`config.mk`:
```
export PLATFORM = asap7
export DESIGN_NAME = prbs_frame_tx
export DESIGN_NICKNAME = d
export VERILOG_FILES = /design/src/rtl/prbs_frame_tx.sv
export SDC_FILE = /design/constraint.sdc
export NUM_CORES = 1
export LEC_CHECK = 0
export BUFFER_PORTS_ARGS = -buffer_cell BUFx2_ASAP7_75t_R
export CAP_MARGIN = 20
export CORE_MARGIN = 0.5
export CORE_UTILIZATION = 40
export CORNER = BC
export DETAILED_ROUTE_END_ITERATION = 10
export PLACE_DENSITY_LB_ADDON = 0.12
export SYNTH_ARGS = -nofsm -noshare
export SYNTH_HDL_FRONTEND = slang
export SYNTH_SLANG_ARGS = --single-unit
```
`constraint.sdc`:
```
# times in ps, capacitances in fF
create_clock -name clk -period 204 [get_ports clk]
set_input_delay 10.2 -clock clk [delete_from_list [all_inputs] [get_ports clk]]
set_output_delay 10.2 -clock clk [all_outputs]
set_load 2 [all_outputs]
```
`src/rtl/prbs_frame_tx.sv`:
```
// Multi-channel test-pattern frame generator and serialiser (PRBS, clock, all-ones, word counter).
// Define PREAMBLE_EN to prepend one 1010.. preamble word to every frame.
module prbs_frame_tx #(
  parameter int unsigned NUM_CH      = 1,
  parameter int unsigned DATA_WIDTH  = 10,
  parameter int unsigned FRAME_WORDS = 20,
  parameter int unsigned POLY_LENGTH = 9,
  parameter int unsigned POLY_TAP    = 5,
  parameter bit          INV_PATTERN = 1'b1
) (
  input  logic              clk,
  input  logic              rst,
  input  logic              send_enable,
  input  logic [3:0]        speedctr,
  input  logic [1:0]        mode,
  output logic              busy,
  output logic              bit_strobe,
  output logic              frame_done,
  output logic [NUM_CH-1:0] serial_out
);

  localparam int unsigned BW = (DATA_WIDTH > 1) ? $clog2(DATA_WIDTH) : 1;
  localparam int unsigned WW = (FRAME_WORDS > 1) ? $clog2(FRAME_WORDS) : 1;
  localparam int unsigned N  = POLY_LENGTH;

  typedef enum logic [1:0] {StIdle, StSend, StDone} state_e;
  typedef logic [N-1:0] lfsr_t;

  state_e              state_q;
  logic [3:0]          spd_q, div_q;
  logic [1:0]          mode_q, mode_d;
  logic [BW-1:0]       bit_q, bit_d;
  logic [WW-1:0]       word_q, word_d;
  logic                phase_q, phase_d;
  lfsr_t               lfsr_q [NUM_CH];
  lfsr_t               lfsr_d [NUM_CH];
  logic                in_pre, pre_d;
  logic [NUM_CH-1:0]   pat_d;
  logic [DATA_WIDTH-1:0] wval;
  logic                start, period_end, wrap, last_bit, adv;

  function automatic lfsr_t seed(input int unsigned c);
    return {N{1'b1}} ^ lfsr_t'(c);
  endfunction

  function automatic lfsr_t step(input lfsr_t l);
    return {l[N-2:0], l[N-1] ^ l[POLY_TAP-1]};
  endfunction

`ifdef PREAMBLE_EN
  localparam bit PreStart = 1'b1;
  logic pre_q;

  always_ff @(posedge clk) begin
    if (rst) begin
      pre_q <= 1'b0;
    end else if (adv) begin
      pre_q <= pre_d;
    end
  end
  assign in_pre = pre_q;
`else
  localparam bit PreStart = 1'b0;
  assign in_pre = 1'b0;
`endif

  // Everything below describes the position the *next* bit period will show, so outputs register
  // straight from it and appear the cycle after the start/period-end edge.
  always_comb begin
    start      = (state_q == StIdle) && send_enable;
    period_end = (div_q == spd_q);
    wrap       = (bit_q == BW'(DATA_WIDTH - 1));
    last_bit   = !in_pre && wrap && (word_q == WW'(FRAME_WORDS - 1));
    adv        = start || ((state_q == StSend) && period_end && !last_bit);
    mode_d     = start ? mode : mode_q;
    if (start) begin
      bit_d   = '0;
      word_d  = '0;
      phase_d = 1'b0;
      pre_d   = PreStart;
    end else begin
      bit_d   = wrap ? '0 : bit_q + BW'(1);
      word_d  = (!in_pre && wrap) ? word_q + WW'(1) : word_q;
      phase_d = in_pre ? phase_q : ~phase_q;
      pre_d   = in_pre && !wrap;
    end
    wval = DATA_WIDTH'(word_d);
    for (int c = 0; c < NUM_CH; c++) begin
      lfsr_d[c] = start ? seed(c) : (in_pre ? lfsr_q[c] : step(lfsr_q[c]));
      if (pre_d) begin
        pat_d[c] = ~bit_d[0];
      end else begin
        unique case (mode_d)
          2'd0:    pat_d[c] = lfsr_d[c][N-1];
          2'd1:    pat_d[c] = ~phase_d;
          2'd2:    pat_d[c] = 1'b1;
          default: pat_d[c] = wval[BW'(DATA_WIDTH - 1) - bit_d];
        endcase
        pat_d[c] = pat_d[c] ^ INV_PATTERN;
      end
    end
  end

  always_ff @(posedge clk) begin
    if (rst) begin
      state_q    <= StIdle;
      busy       <= 1'b0;
      bit_strobe <= 1'b0;
      frame_done <= 1'b0;
      serial_out <= '0;
      spd_q      <= '0;
      div_q      <= '0;
      mode_q     <= '0;
      bit_q      <= '0;
      word_q     <= '0;
      phase_q    <= 1'b0;
      for (int c = 0; c < NUM_CH; c++) lfsr_q[c] <= seed(c);
    end else begin
      if (adv) begin
        bit_q      <= bit_d;
        word_q     <= word_d;
        phase_q    <= phase_d;
        mode_q     <= mode_d;
        lfsr_q     <= lfsr_d;
        div_q      <= '0;
        bit_strobe <= 1'b1;
        serial_out <= pat_d;
      end
      unique case (state_q)
        StIdle: begin
          frame_done <= 1'b0;
          if (start) begin
            state_q <= StSend;
            busy    <= 1'b1;
            spd_q   <= speedctr;
          end
        end
        StSend: begin
          if (!period_end) begin
            div_q      <= div_q + 4'd1;
            bit_strobe <= 1'b0;
          end else if (last_bit) begin
            state_q    <= StDone;
            busy       <= 1'b0;
            bit_strobe <= 1'b0;
            frame_done <= 1'b1;
            serial_out <= '0;
          end
        end
        StDone: begin
          state_q    <= StIdle;
          frame_done <= 1'b0;
        end
        default: state_q <= StIdle;
      endcase
    end
  end

endmodule

```
==> results of run 1 <==
==> logic make-up after synthesis <==
| group | Yosys count | synth area share |
|---|---|---|
| xor+xnor | 17 | 0.0979 |
| buf+inv | 24 | 0.0536 |
| compound gates | 48 | 0.200 |
| simple gates | 83 | 0.284 |
| flops | 35 | 0.365 |
==> sequential cells by signal, indices dropped and copies added (netlist names), 2 cells and up <==
name and count:
bit_q 4, div_q 4, lfsr_q 9, mode_q 2
spd_q 4, state_q 2, word_q 5
==> power by group through the flow <==
stage	Sequential, mW	Combinational (mW)	Clock (mW)
after global placement	0.298	0.149	0
after floorplan	0.298	0.111	0
final	0.287	0.158	0.192
after detailed placement	0.298	0.150	0
after global routing	0.288	0.164	0.203
after CTS	0.287	0.156	0.197
==> what timing repair did <==
item	4_1_cts	5_1_grt
resized for setup	0	2
setup buffers	3	0
gates cloned	0	1
hold endpoints to repair	11	4
hold buffers	9	4
setup endpoints to repair	9	15
pin swaps	3	6
==> worst max path at each step <==
stage	start	end	depth (start not counted)
floorplan	div_q[0]	word_q[1]	6
global placement	div_q[2]	word_q[1]	6
detailed placement	div_q[1]	word_q[1]	6
CTS	spd_q[0]	word_q[1]	6
global route	div_q[0]	word_q[1]	6
finish	spd_q[0]	word_q[1]	6
==> per-stage QoR <==
stage                util  area, um^2  setup TNS [ps]  power (mW)  std cells
CTS                 0.504        34.0           -1.90       0.640        316
finish              0.512        34.5           -1.28       0.638        321
detailed placement  0.478        32.2           -42.4       0.448        297
global route        0.512        34.5           -21.7       0.656        321
global placement    0.478        32.2           -22.0       0.447        297
floorplan               -        28.0           -29.9       0.409        207
==> worst max-delay path, stage by stage (launching register included) <==
cell	delay [ps]
DFFHQNx1	44
XOR2x2	23
OR4x2	37
AO211x2	25
OR3x1	28
XOR2x2	26
AND2x2	14
==> cell usage in the layout, fill, tap and decap left out <==
master    count
OR2x4         2
BUFx2        30
AO21x1       17
AO222x2       1
OR3x1         9
OR4x1         5
XNOR2x2      10
OAI21x1       2
AND3x1        8
AO221x1       2
OR2x2         2
OA211x2      10
NAND2x2       2
BUFx3        32
NOR3x2        1
XOR2x2        6
INVx3         1
NOR2x1        3
NAND2x1      21
DFFHQNx1     35
AND2x2       21
NOR3x1        1
INVx1        14
OA22x2        1
AOI211x1      1
OA31x2        2
AND4x1        3
XNOR2x1       1
AOI21x1       6
AND4x2        2
AO211x2       1
OR2x6         1
OR4x2         1
OA21x2        4
BUFx24        1
NAND3x1       1
AOI22x1       1
==> routing by layer <==
metal	wire, um	global-route usage	up-vias
M1	-	-	814
M2	192	0.151	1029
M3	240	0.143	74
M4	28	0.0202	15
M5	8	0.0201	0
M6	0	0	0
M7	0	0	-
==> cell type report <==
| cell class | instances | area [um^2] |
|---|---|---|
| Clock inverter | 1 | 0.0729 |
| Timing Repair Buffer | 57 | 4.62 |
| Sequential cell | 35 | 10.2 |
| Tap cell | 60 | 1.75 |
| Inverter | 14 | 0.612 |
| Multi-Input combinational cell | 148 | 16.4 |
| Fill cell | 346 | 32.9 |
| Clock buffer | 6 | 0.802 |
==> results.ini, run 1 <==
[status]
status = finished, violations left
violations = setup timing

[routing]
dr.pass1.iters = 2
drtIter0Drc = 21
antenna_left = 0
vias_per_cell = 6.02
dr_total_vias = 1932
drc = 0
drt_wl_total_um = 469
wl_per_cell_um = 1.46

[placement]
dp_hpwl_um = 360
place.gp.congestion = 0.514
io_buffers = 12
dpl_worst_slack_ps = -10.7

[timing]
grt_setup_unrepaired = true
slew_violations = 0
slew_headroom = 0.830
worst_slack_ps = -1.28
hold_ws_ps = 2.93
setup_violations = 1
worst_pin_slew_ps = 54.4
min_period_ps = 205
fin_crit_sh = 1.01
finClkSkew_ps = 3.28
hold_violations = 0
fmax_mhz = 4870

[clock_network]
tritoncts_num_sinks = 35
clk_path_buf_depth = 2
clk_pin_slew_ps = 26
numCtsBuffers = 5
clkLatencyLatePin_ps = 39
htree_levels = 2
cts_tree = built
clockRootBuffer = BUFx2

[logic_synthesis]
synth.cell_area_um2 = 28.0
synthFlopType = DFFHQNx1
ys_async_sr_fraction = 0
synth_area_per_cell_um2 = 0.135
seq_area_frac_synth = 0.365
synth_top_area_share = 0.365
ys_top_cells_by_area = DFFHQNx1, AND2x2, NAND2x1
synth_fp_nets = 216
synth_commonest_cells = DFFHQNx1, AND2x2, NAND2x1
synth.most_common_cell = DFFHQNx1
synth.distinct_cells = 35
ys_ff_latch = 35
yosysTopAreaCell = DFFHQNx1
synthCells = 207
synth_warnings = 1

[power_and_ir_drop]
switching_share = 0.277
seqPwrFrac = 0.450
p_switching_mw = 0.177
p_int_mw = 0.461
ir_drop_uv = 5640
power_frac_comb = 0.248
clockPowerShare = 0.302
p_leak_nw = 23.8
pwr_density_cell_nw_per_um2 = 18500

[min_path]
worstHoldStart = mode[1]
hold_class = primary input to flop
hold_path_end = mode_q[1]
hold_depth = 3

[die]
rows = 30
coreArea_um2 = 67.4
die_area_um2 = 87.7
die-height_um = 9.37
start_util = 0.416
fp.dieW_um = 9.37
ios = 13

[worst_setup_path]
rrSetupSlack_ps = -1
startpoint_type = flop
r2r-end = word_q[1]
worst_setup_path_end_kind = flop
r2r-start = spd_q[0]
worst-setup-path-type = flop to flop
worst_ep_arrival_time_ps = 236
cp.required_ps = 235
reg2reg_depth = 6
crit_fanout = 6

[global_route]
grt_pass1_vias = 1885
grt_use_total = 0.0691
overflow = 0
grt_pass1_wl_um = 776
grt_max_degree = 13

[final_layout]
final_nets = 270
area.growth.synth_to_final_pct = 23.2
diodes = 0
drive_gt1_frac = 0.502

[job]
maxCapViolCount = 0

(Power assumes the default switching activity.)
==> run 2: changes to the inputs <==
--- a/config.mk
+++ b/config.mk
@@ -12,6 +12,7 @@
 export CORNER = BC
 export DETAILED_ROUTE_END_ITERATION = 10
 export PLACE_DENSITY_LB_ADDON = 0.12
+export RECOVER_POWER = 50
 export SYNTH_ARGS = -nofsm -noshare
 export SYNTH_HDL_FRONTEND = slang
 export SYNTH_SLANG_ARGS = --single-unit
==> run 2 against run 1 <==
Net effect: the flow still finishes with violations (setup timing); first-iteration DRC count stayed put; sequential cell count unchanged; wire length is the same; clock skew about the same; total power barely moved; die area is the same; combinational power barely moved; cell count is the same; sequential share of layout area about the same; final area hardly changed; clock power barely moved; largest cell class unchanged; largest power group unchanged; highest routed layer unchanged.
==> results.ini, run 2 (synthesis gave the netlist of run 1 again) <==
[die]
rows = 30
start_util = 0.416
ios = 13
coreArea_um2 = 67.4
fp.dieW_um = 9.37
die-height_um = 9.37
die_area_um2 = 87.7

[timing]
slew_headroom = 0.830
hold_ws_ps = 2.91
finClkSkew_ps = 3.31
min_period_ps = 205
slew_violations = 0
worst_slack_ps = -1.32
setup_violations = 1
worst_pin_slew_ps = 54.4
fin_crit_sh = 1.01
grt_setup_unrepaired = true
fmax_mhz = 4870
hold_violations = 0

[routing]
antenna_left = 0
wl_m4_um = 28
dr_total_vias = 1934
vias_per_cell = 6.02
wl_per_cell_um = 1.46
drc = 0
m2Wirelength_um = 192
wl_m3_um = 240
dr.pass1.iters = 2
drt_wl_total_um = 469
drtIter0Drc = 21

[worst_setup_path]
setup.worst_path.start = spd_q[0]
r2r-start = spd_q[0]
reg2reg_depth = 6
worst_ep_arrival_time_ps = 237
rrSetupSlack_ps = -1
cp.required_ps = 235
worst-setup-path-type = flop to flop
startpoint_type = flop
crit_fanout = 6
worst_setup_path_end_kind = flop
endpoint = word_q[1]
r2r-end = word_q[1]

[placement]
dp_hpwl_um = 360
place.gp.congestion = 0.514
dpl.cell_count = 297
dpl_worst_slack_ps = -10.7
io_buffers = 12

[global_route]
overflow = 0
grt_max_degree = 13
grt_pass1_vias = 1885
grt_use_total = 0.0691
grt_pass1_wl_um = 776

[final_layout]
area.growth.synth_to_final_pct = 23.1
nFillCells = 347
drive_gt1_frac = 0.502
diodes = 0
final_common_cell = DFFHQNx1
final_nets = 270
regMostFlops = lfsr_q
largestRegisters = lfsr_q x9, word_q x5
largest_reg_flops = 9
stdcell_count = 321
layout_common_cells = DFFHQNx1, BUFx2, BUFx3

[status]
status = finished, violations left
violations = setup timing

[clock_network]
numCtsBuffers = 5
htree_levels = 2
clockRootBuffer = BUFx2
cts_tree = built
clk_pin_slew_ps = 26
clkLatencyLatePin_ps = 39
clk_path_buf_depth = 2
tritoncts_num_sinks = 35

[power_and_ir_drop]
p_leak_nw = 23.7
finalPower_mw = 0.638
pwr_density_cell_nw_per_um2 = 18500
ir_drop_uv = 5640

[min_path]
hold_class = primary input to flop

[job]
maxCapViolCount = 0

[run 2: area by class of cell]
class | instances | area (um^2) | share of cell area
Multi-Input combinational cell | 148 | 16.4 | 0.476
Sequential cell | 35 | 10.2 | 0.296
Clock inverter | 1 | 0.0729 | 0.00212
Inverter | 14 | 0.612 | 0.0178
Clock buffer | 6 | 0.802 | 0.0233
Tap cell | 60 | 1.75 | 0.0508
Timing Repair Buffer | 57 | 4.61 | 0.134
[run 2: worst max-delay path, stage by stage (launching register included)]
cell and delay, ps:
DFFHQNx1 44, XOR2x2 23, OR4x2 37, AO211x2 25, OR3x1 28, XOR2x2 26, AND2x2 14
[run 2: worst min path at each step]
stage	from	to	cells past startpoint
after floorplan	mode[0]	mode_q[0]	1
after global placement	rst	busy	2
after detailed placement	rst	bit_strobe	2
after CTS	speedctr[2]	spd_q[2]	3
after global routing	mode[1]	mode_q[1]	3
final	mode[1]	mode_q[1]	3
[run 2: power by group]
part | switching, mW | internal (mW) | total (mW)
registers | 0.0106 | 0.277 | 0.287
clock network | 0.0915 | 0.101 | 0.192
logic | 0.0747 | 0.0832 | 0.158
[run 2: routing by layer]
| metal | vias up | part of all wire | track usage |
|---|---|---|---|
| M5 | 0 | 0.017 | 0.0201 |
| M3 | 74 | 0.51 | 0.143 |
| M1 | 814 | - | - |
| M4 | 15 | 0.060 | 0.0202 |
| M2 | 1031 | 0.41 | 0.151 |
| M7 | - | 0 | 0 |
| M6 | 0 | 0 | 0 |
[run 2: stage by stage]
step,setup TNS [ps],utilization,cell area (um^2)
after floorplan,-29.9,-,28.0
after CTS,-1.90,0.504,34.0
final,-1.32,0.512,34.5
after detailed placement,-42.4,0.478,32.2
after global placement,-22.0,0.478,32.2
after global routing,-21.8,0.512,34.5
[run 2: repair_timing]
action / 4_1_cts / 5_1_grt
hold endpoints to repair: 11 / 4
resized for setup: 0 / 2
setup endpoints to repair: 9 / 15
setup buffers: 3 / 0
pin swaps: 3 / 6
hold buffers: 9 / 4
cloned: 0 / 1
==> run 3: changes to the inputs <==
--- a/config.mk
+++ b/config.mk
@@ -11,8 +11,10 @@
 export CORE_UTILIZATION = 40
 export CORNER = BC
 export DETAILED_ROUTE_END_ITERATION = 10
+export GPL_TIMING_DRIVEN = 0
 export PLACE_DENSITY_LB_ADDON = 0.12
 export RECOVER_POWER = 50
+export SLEW_MARGIN = 20
 export SYNTH_ARGS = -nofsm -noshare
 export SYNTH_HDL_FRONTEND = slang
 export SYNTH_SLANG_ARGS = --single-unit
==> run 3 against run 2 <==
Net effect: the flow still finishes with violations (setup timing); clock power is 11% higher; first-iteration DRC count rose by 9.5%; sequential power hardly changed; wire length grew 1.1%; critical endpoint unchanged; highest routed layer unchanged.
==> results.ini, run 3 (synthesis gave the netlist of run 1 again) <==
[status]
status = finished, violations left
violations = setup timing

[routing]
vias_per_cell = 6.01
antenna_left = 0
wl_m4_um = 25
dr.pass1.iters = 3
drt_wl_total_um = 474
m2Wirelength_um = 202
dr_total_vias = 1912
wl_m3_um = 236
wl_per_cell_um = 1.49
drtIter0Drc = 23
drc = 0

[timing]
hold_violations = 0
worst_pin_slew_ps = 41.6
fin_crit_sh = 1.02
hold_ws_ps = 2.61
slew_headroom = 0.870
setup_violations = 2
slew_violations = 0
finClkSkew_ps = 3.83
fmax_mhz = 4810
worst_slack_ps = -4.07
min_period_ps = 208
grt_setup_unrepaired = true

[worst_setup_path]
worst_ep_arrival_time_ps = 240
startpoint_type = flop
slowest_stage = DFFHQNx1
path_depth = 6
crit_fanout = 6
cpPeakStageDelay_ps = 44
crit_top_cell = XOR2x2
path_delay_family = simple AND/OR/NAND/NOR gates
cp.required_ps = 236
worst-setup-path-type = flop to flop
path_cells = XOR2x2 > OR4x2 > AO211x2 > OR3x1 > XOR2x2 > AND2x2
worst_setup_path_end_kind = flop
reg2reg_depth = 6
critPathBufInv = 0

[clock_network]
clockRootBuffer = BUFx2
clk_pin_slew_ps = 28
clk_path_buf_depth = 2
numCtsBuffers = 5
tritoncts_num_sinks = 35
htree_levels = 2
cts_tree = built
clkLatencyLatePin_ps = 40

[final_layout]
regMostFlops = lfsr_q
area.growth.synth_to_final_pct = 22.8
layout_common_cells = BUFx2, DFFHQNx1, AND2x2, NAND2x1, BUFx3
final_common_cell = BUFx2
largestRegisters = lfsr_q x9, word_q x5
stdcell_count = 318
largest_reg_flops = 9
final_nets = 266
drive_gt1_frac = 0.504
diodes = 0
nFillCells = 364

[die]
coreArea_um2 = 67.4
rows = 30
die-height_um = 9.37
fp.dieW_um = 9.37
ios = 13
start_util = 0.416
die_area_um2 = 87.7

[global_route]
grt_pass1_vias = 1762
grt_use_total = 0.0712
overflow = 0
grt_max_degree = 13
grt_pass1_wl_um = 791

[placement]
dpl.cell_count = 278
dp_hpwl_um = 316
dpl_worst_slack_ps = -23.2
io_buffers = 11
place.gp.congestion = 0.500

[power_and_ir_drop]
finalPower_mw = 0.661
p_leak_nw = 23.8
pwr_density_cell_nw_per_um2 = 19200
ir_drop_uv = 5160

[min_path]
hold_class = primary input to flop
hold_depth = 3

[job]
maxCapViolCount = 0

run 3: repair_timing:
item	4_1_cts	5_1_grt
hold buffers	13	0
pin swaps	9	4
gates cloned	1	0
setup buffers	11	7
gates resized for setup	4	4
endpoints found under the hold margin	11	0
setup endpoints to repair	21	21
run 3: final cells by class:
class | count | area, um^2 | area share
sequential | 35 | 10.2 | 0.298
buffer | 10 | 0.919 | 0.0267
tap | 60 | 1.75 | 0.0509
multi-input combinational | 148 | 16.3 | 0.474
inverter | 14 | 0.612 | 0.0178
clock buffer | 7 | 0.919 | 0.0267
timing repair buffer | 43 | 3.53 | 0.103
clock inverter | 1 | 0.102 | 0.00297
run 3: worst paths after layout:
kind         startpoint  slack (ps)        end
max            div_q[1]          -4  word_q[1]
min             mode[1]           3  mode_q[1]
max reg2reg    div_q[1]          -4  word_q[1]
min reg2reg   lfsr_q[1]          45  lfsr_q[1]
run 3: tightest hold or removal path, delay by kind of cell:
kind                   cells  cell delay [ps]
buffers and inverters      2               23
AO/OA/AOI/OAI              1               21
run 3: through the flow:
step           area (um^2)  utilization  TNS (ps)
3_3_place_gp          30.5        0.453      -320
2_1_floorplan         28.0            -     -29.9
4_1_cts               33.7        0.500     -7.08
5_1_grt               34.4        0.510     -24.0
3_5_place_dp          30.5        0.453      -291
6_report              34.4        0.510     -4.89
run 3: where the power goes:
part / internal, mW / switching (mW) / leakage [nW]
Sequential: 0.277 / 0.0105 / 5.49
Combinational: 0.0839 / 0.0759 / 17.5
Clock: 0.114 / 0.100 / 0.843
Total: 0.475 / 0.187 / 23.8
run 3: routing by layer:
| layer | global-route usage | part of all wire | up-vias |
|---|---|---|---|
| M1 | - | - | 808 |
| M2 | 0.171 | 0.43 | 1028 |
| M3 | 0.135 | 0.50 | 63 |
| M4 | 0.0225 | 0.053 | 13 |
| M5 | 0.0181 | 0.021 | 0 |
| M6 | 0 | 0 | 0 |
| M7 | 0 | 0 | - |
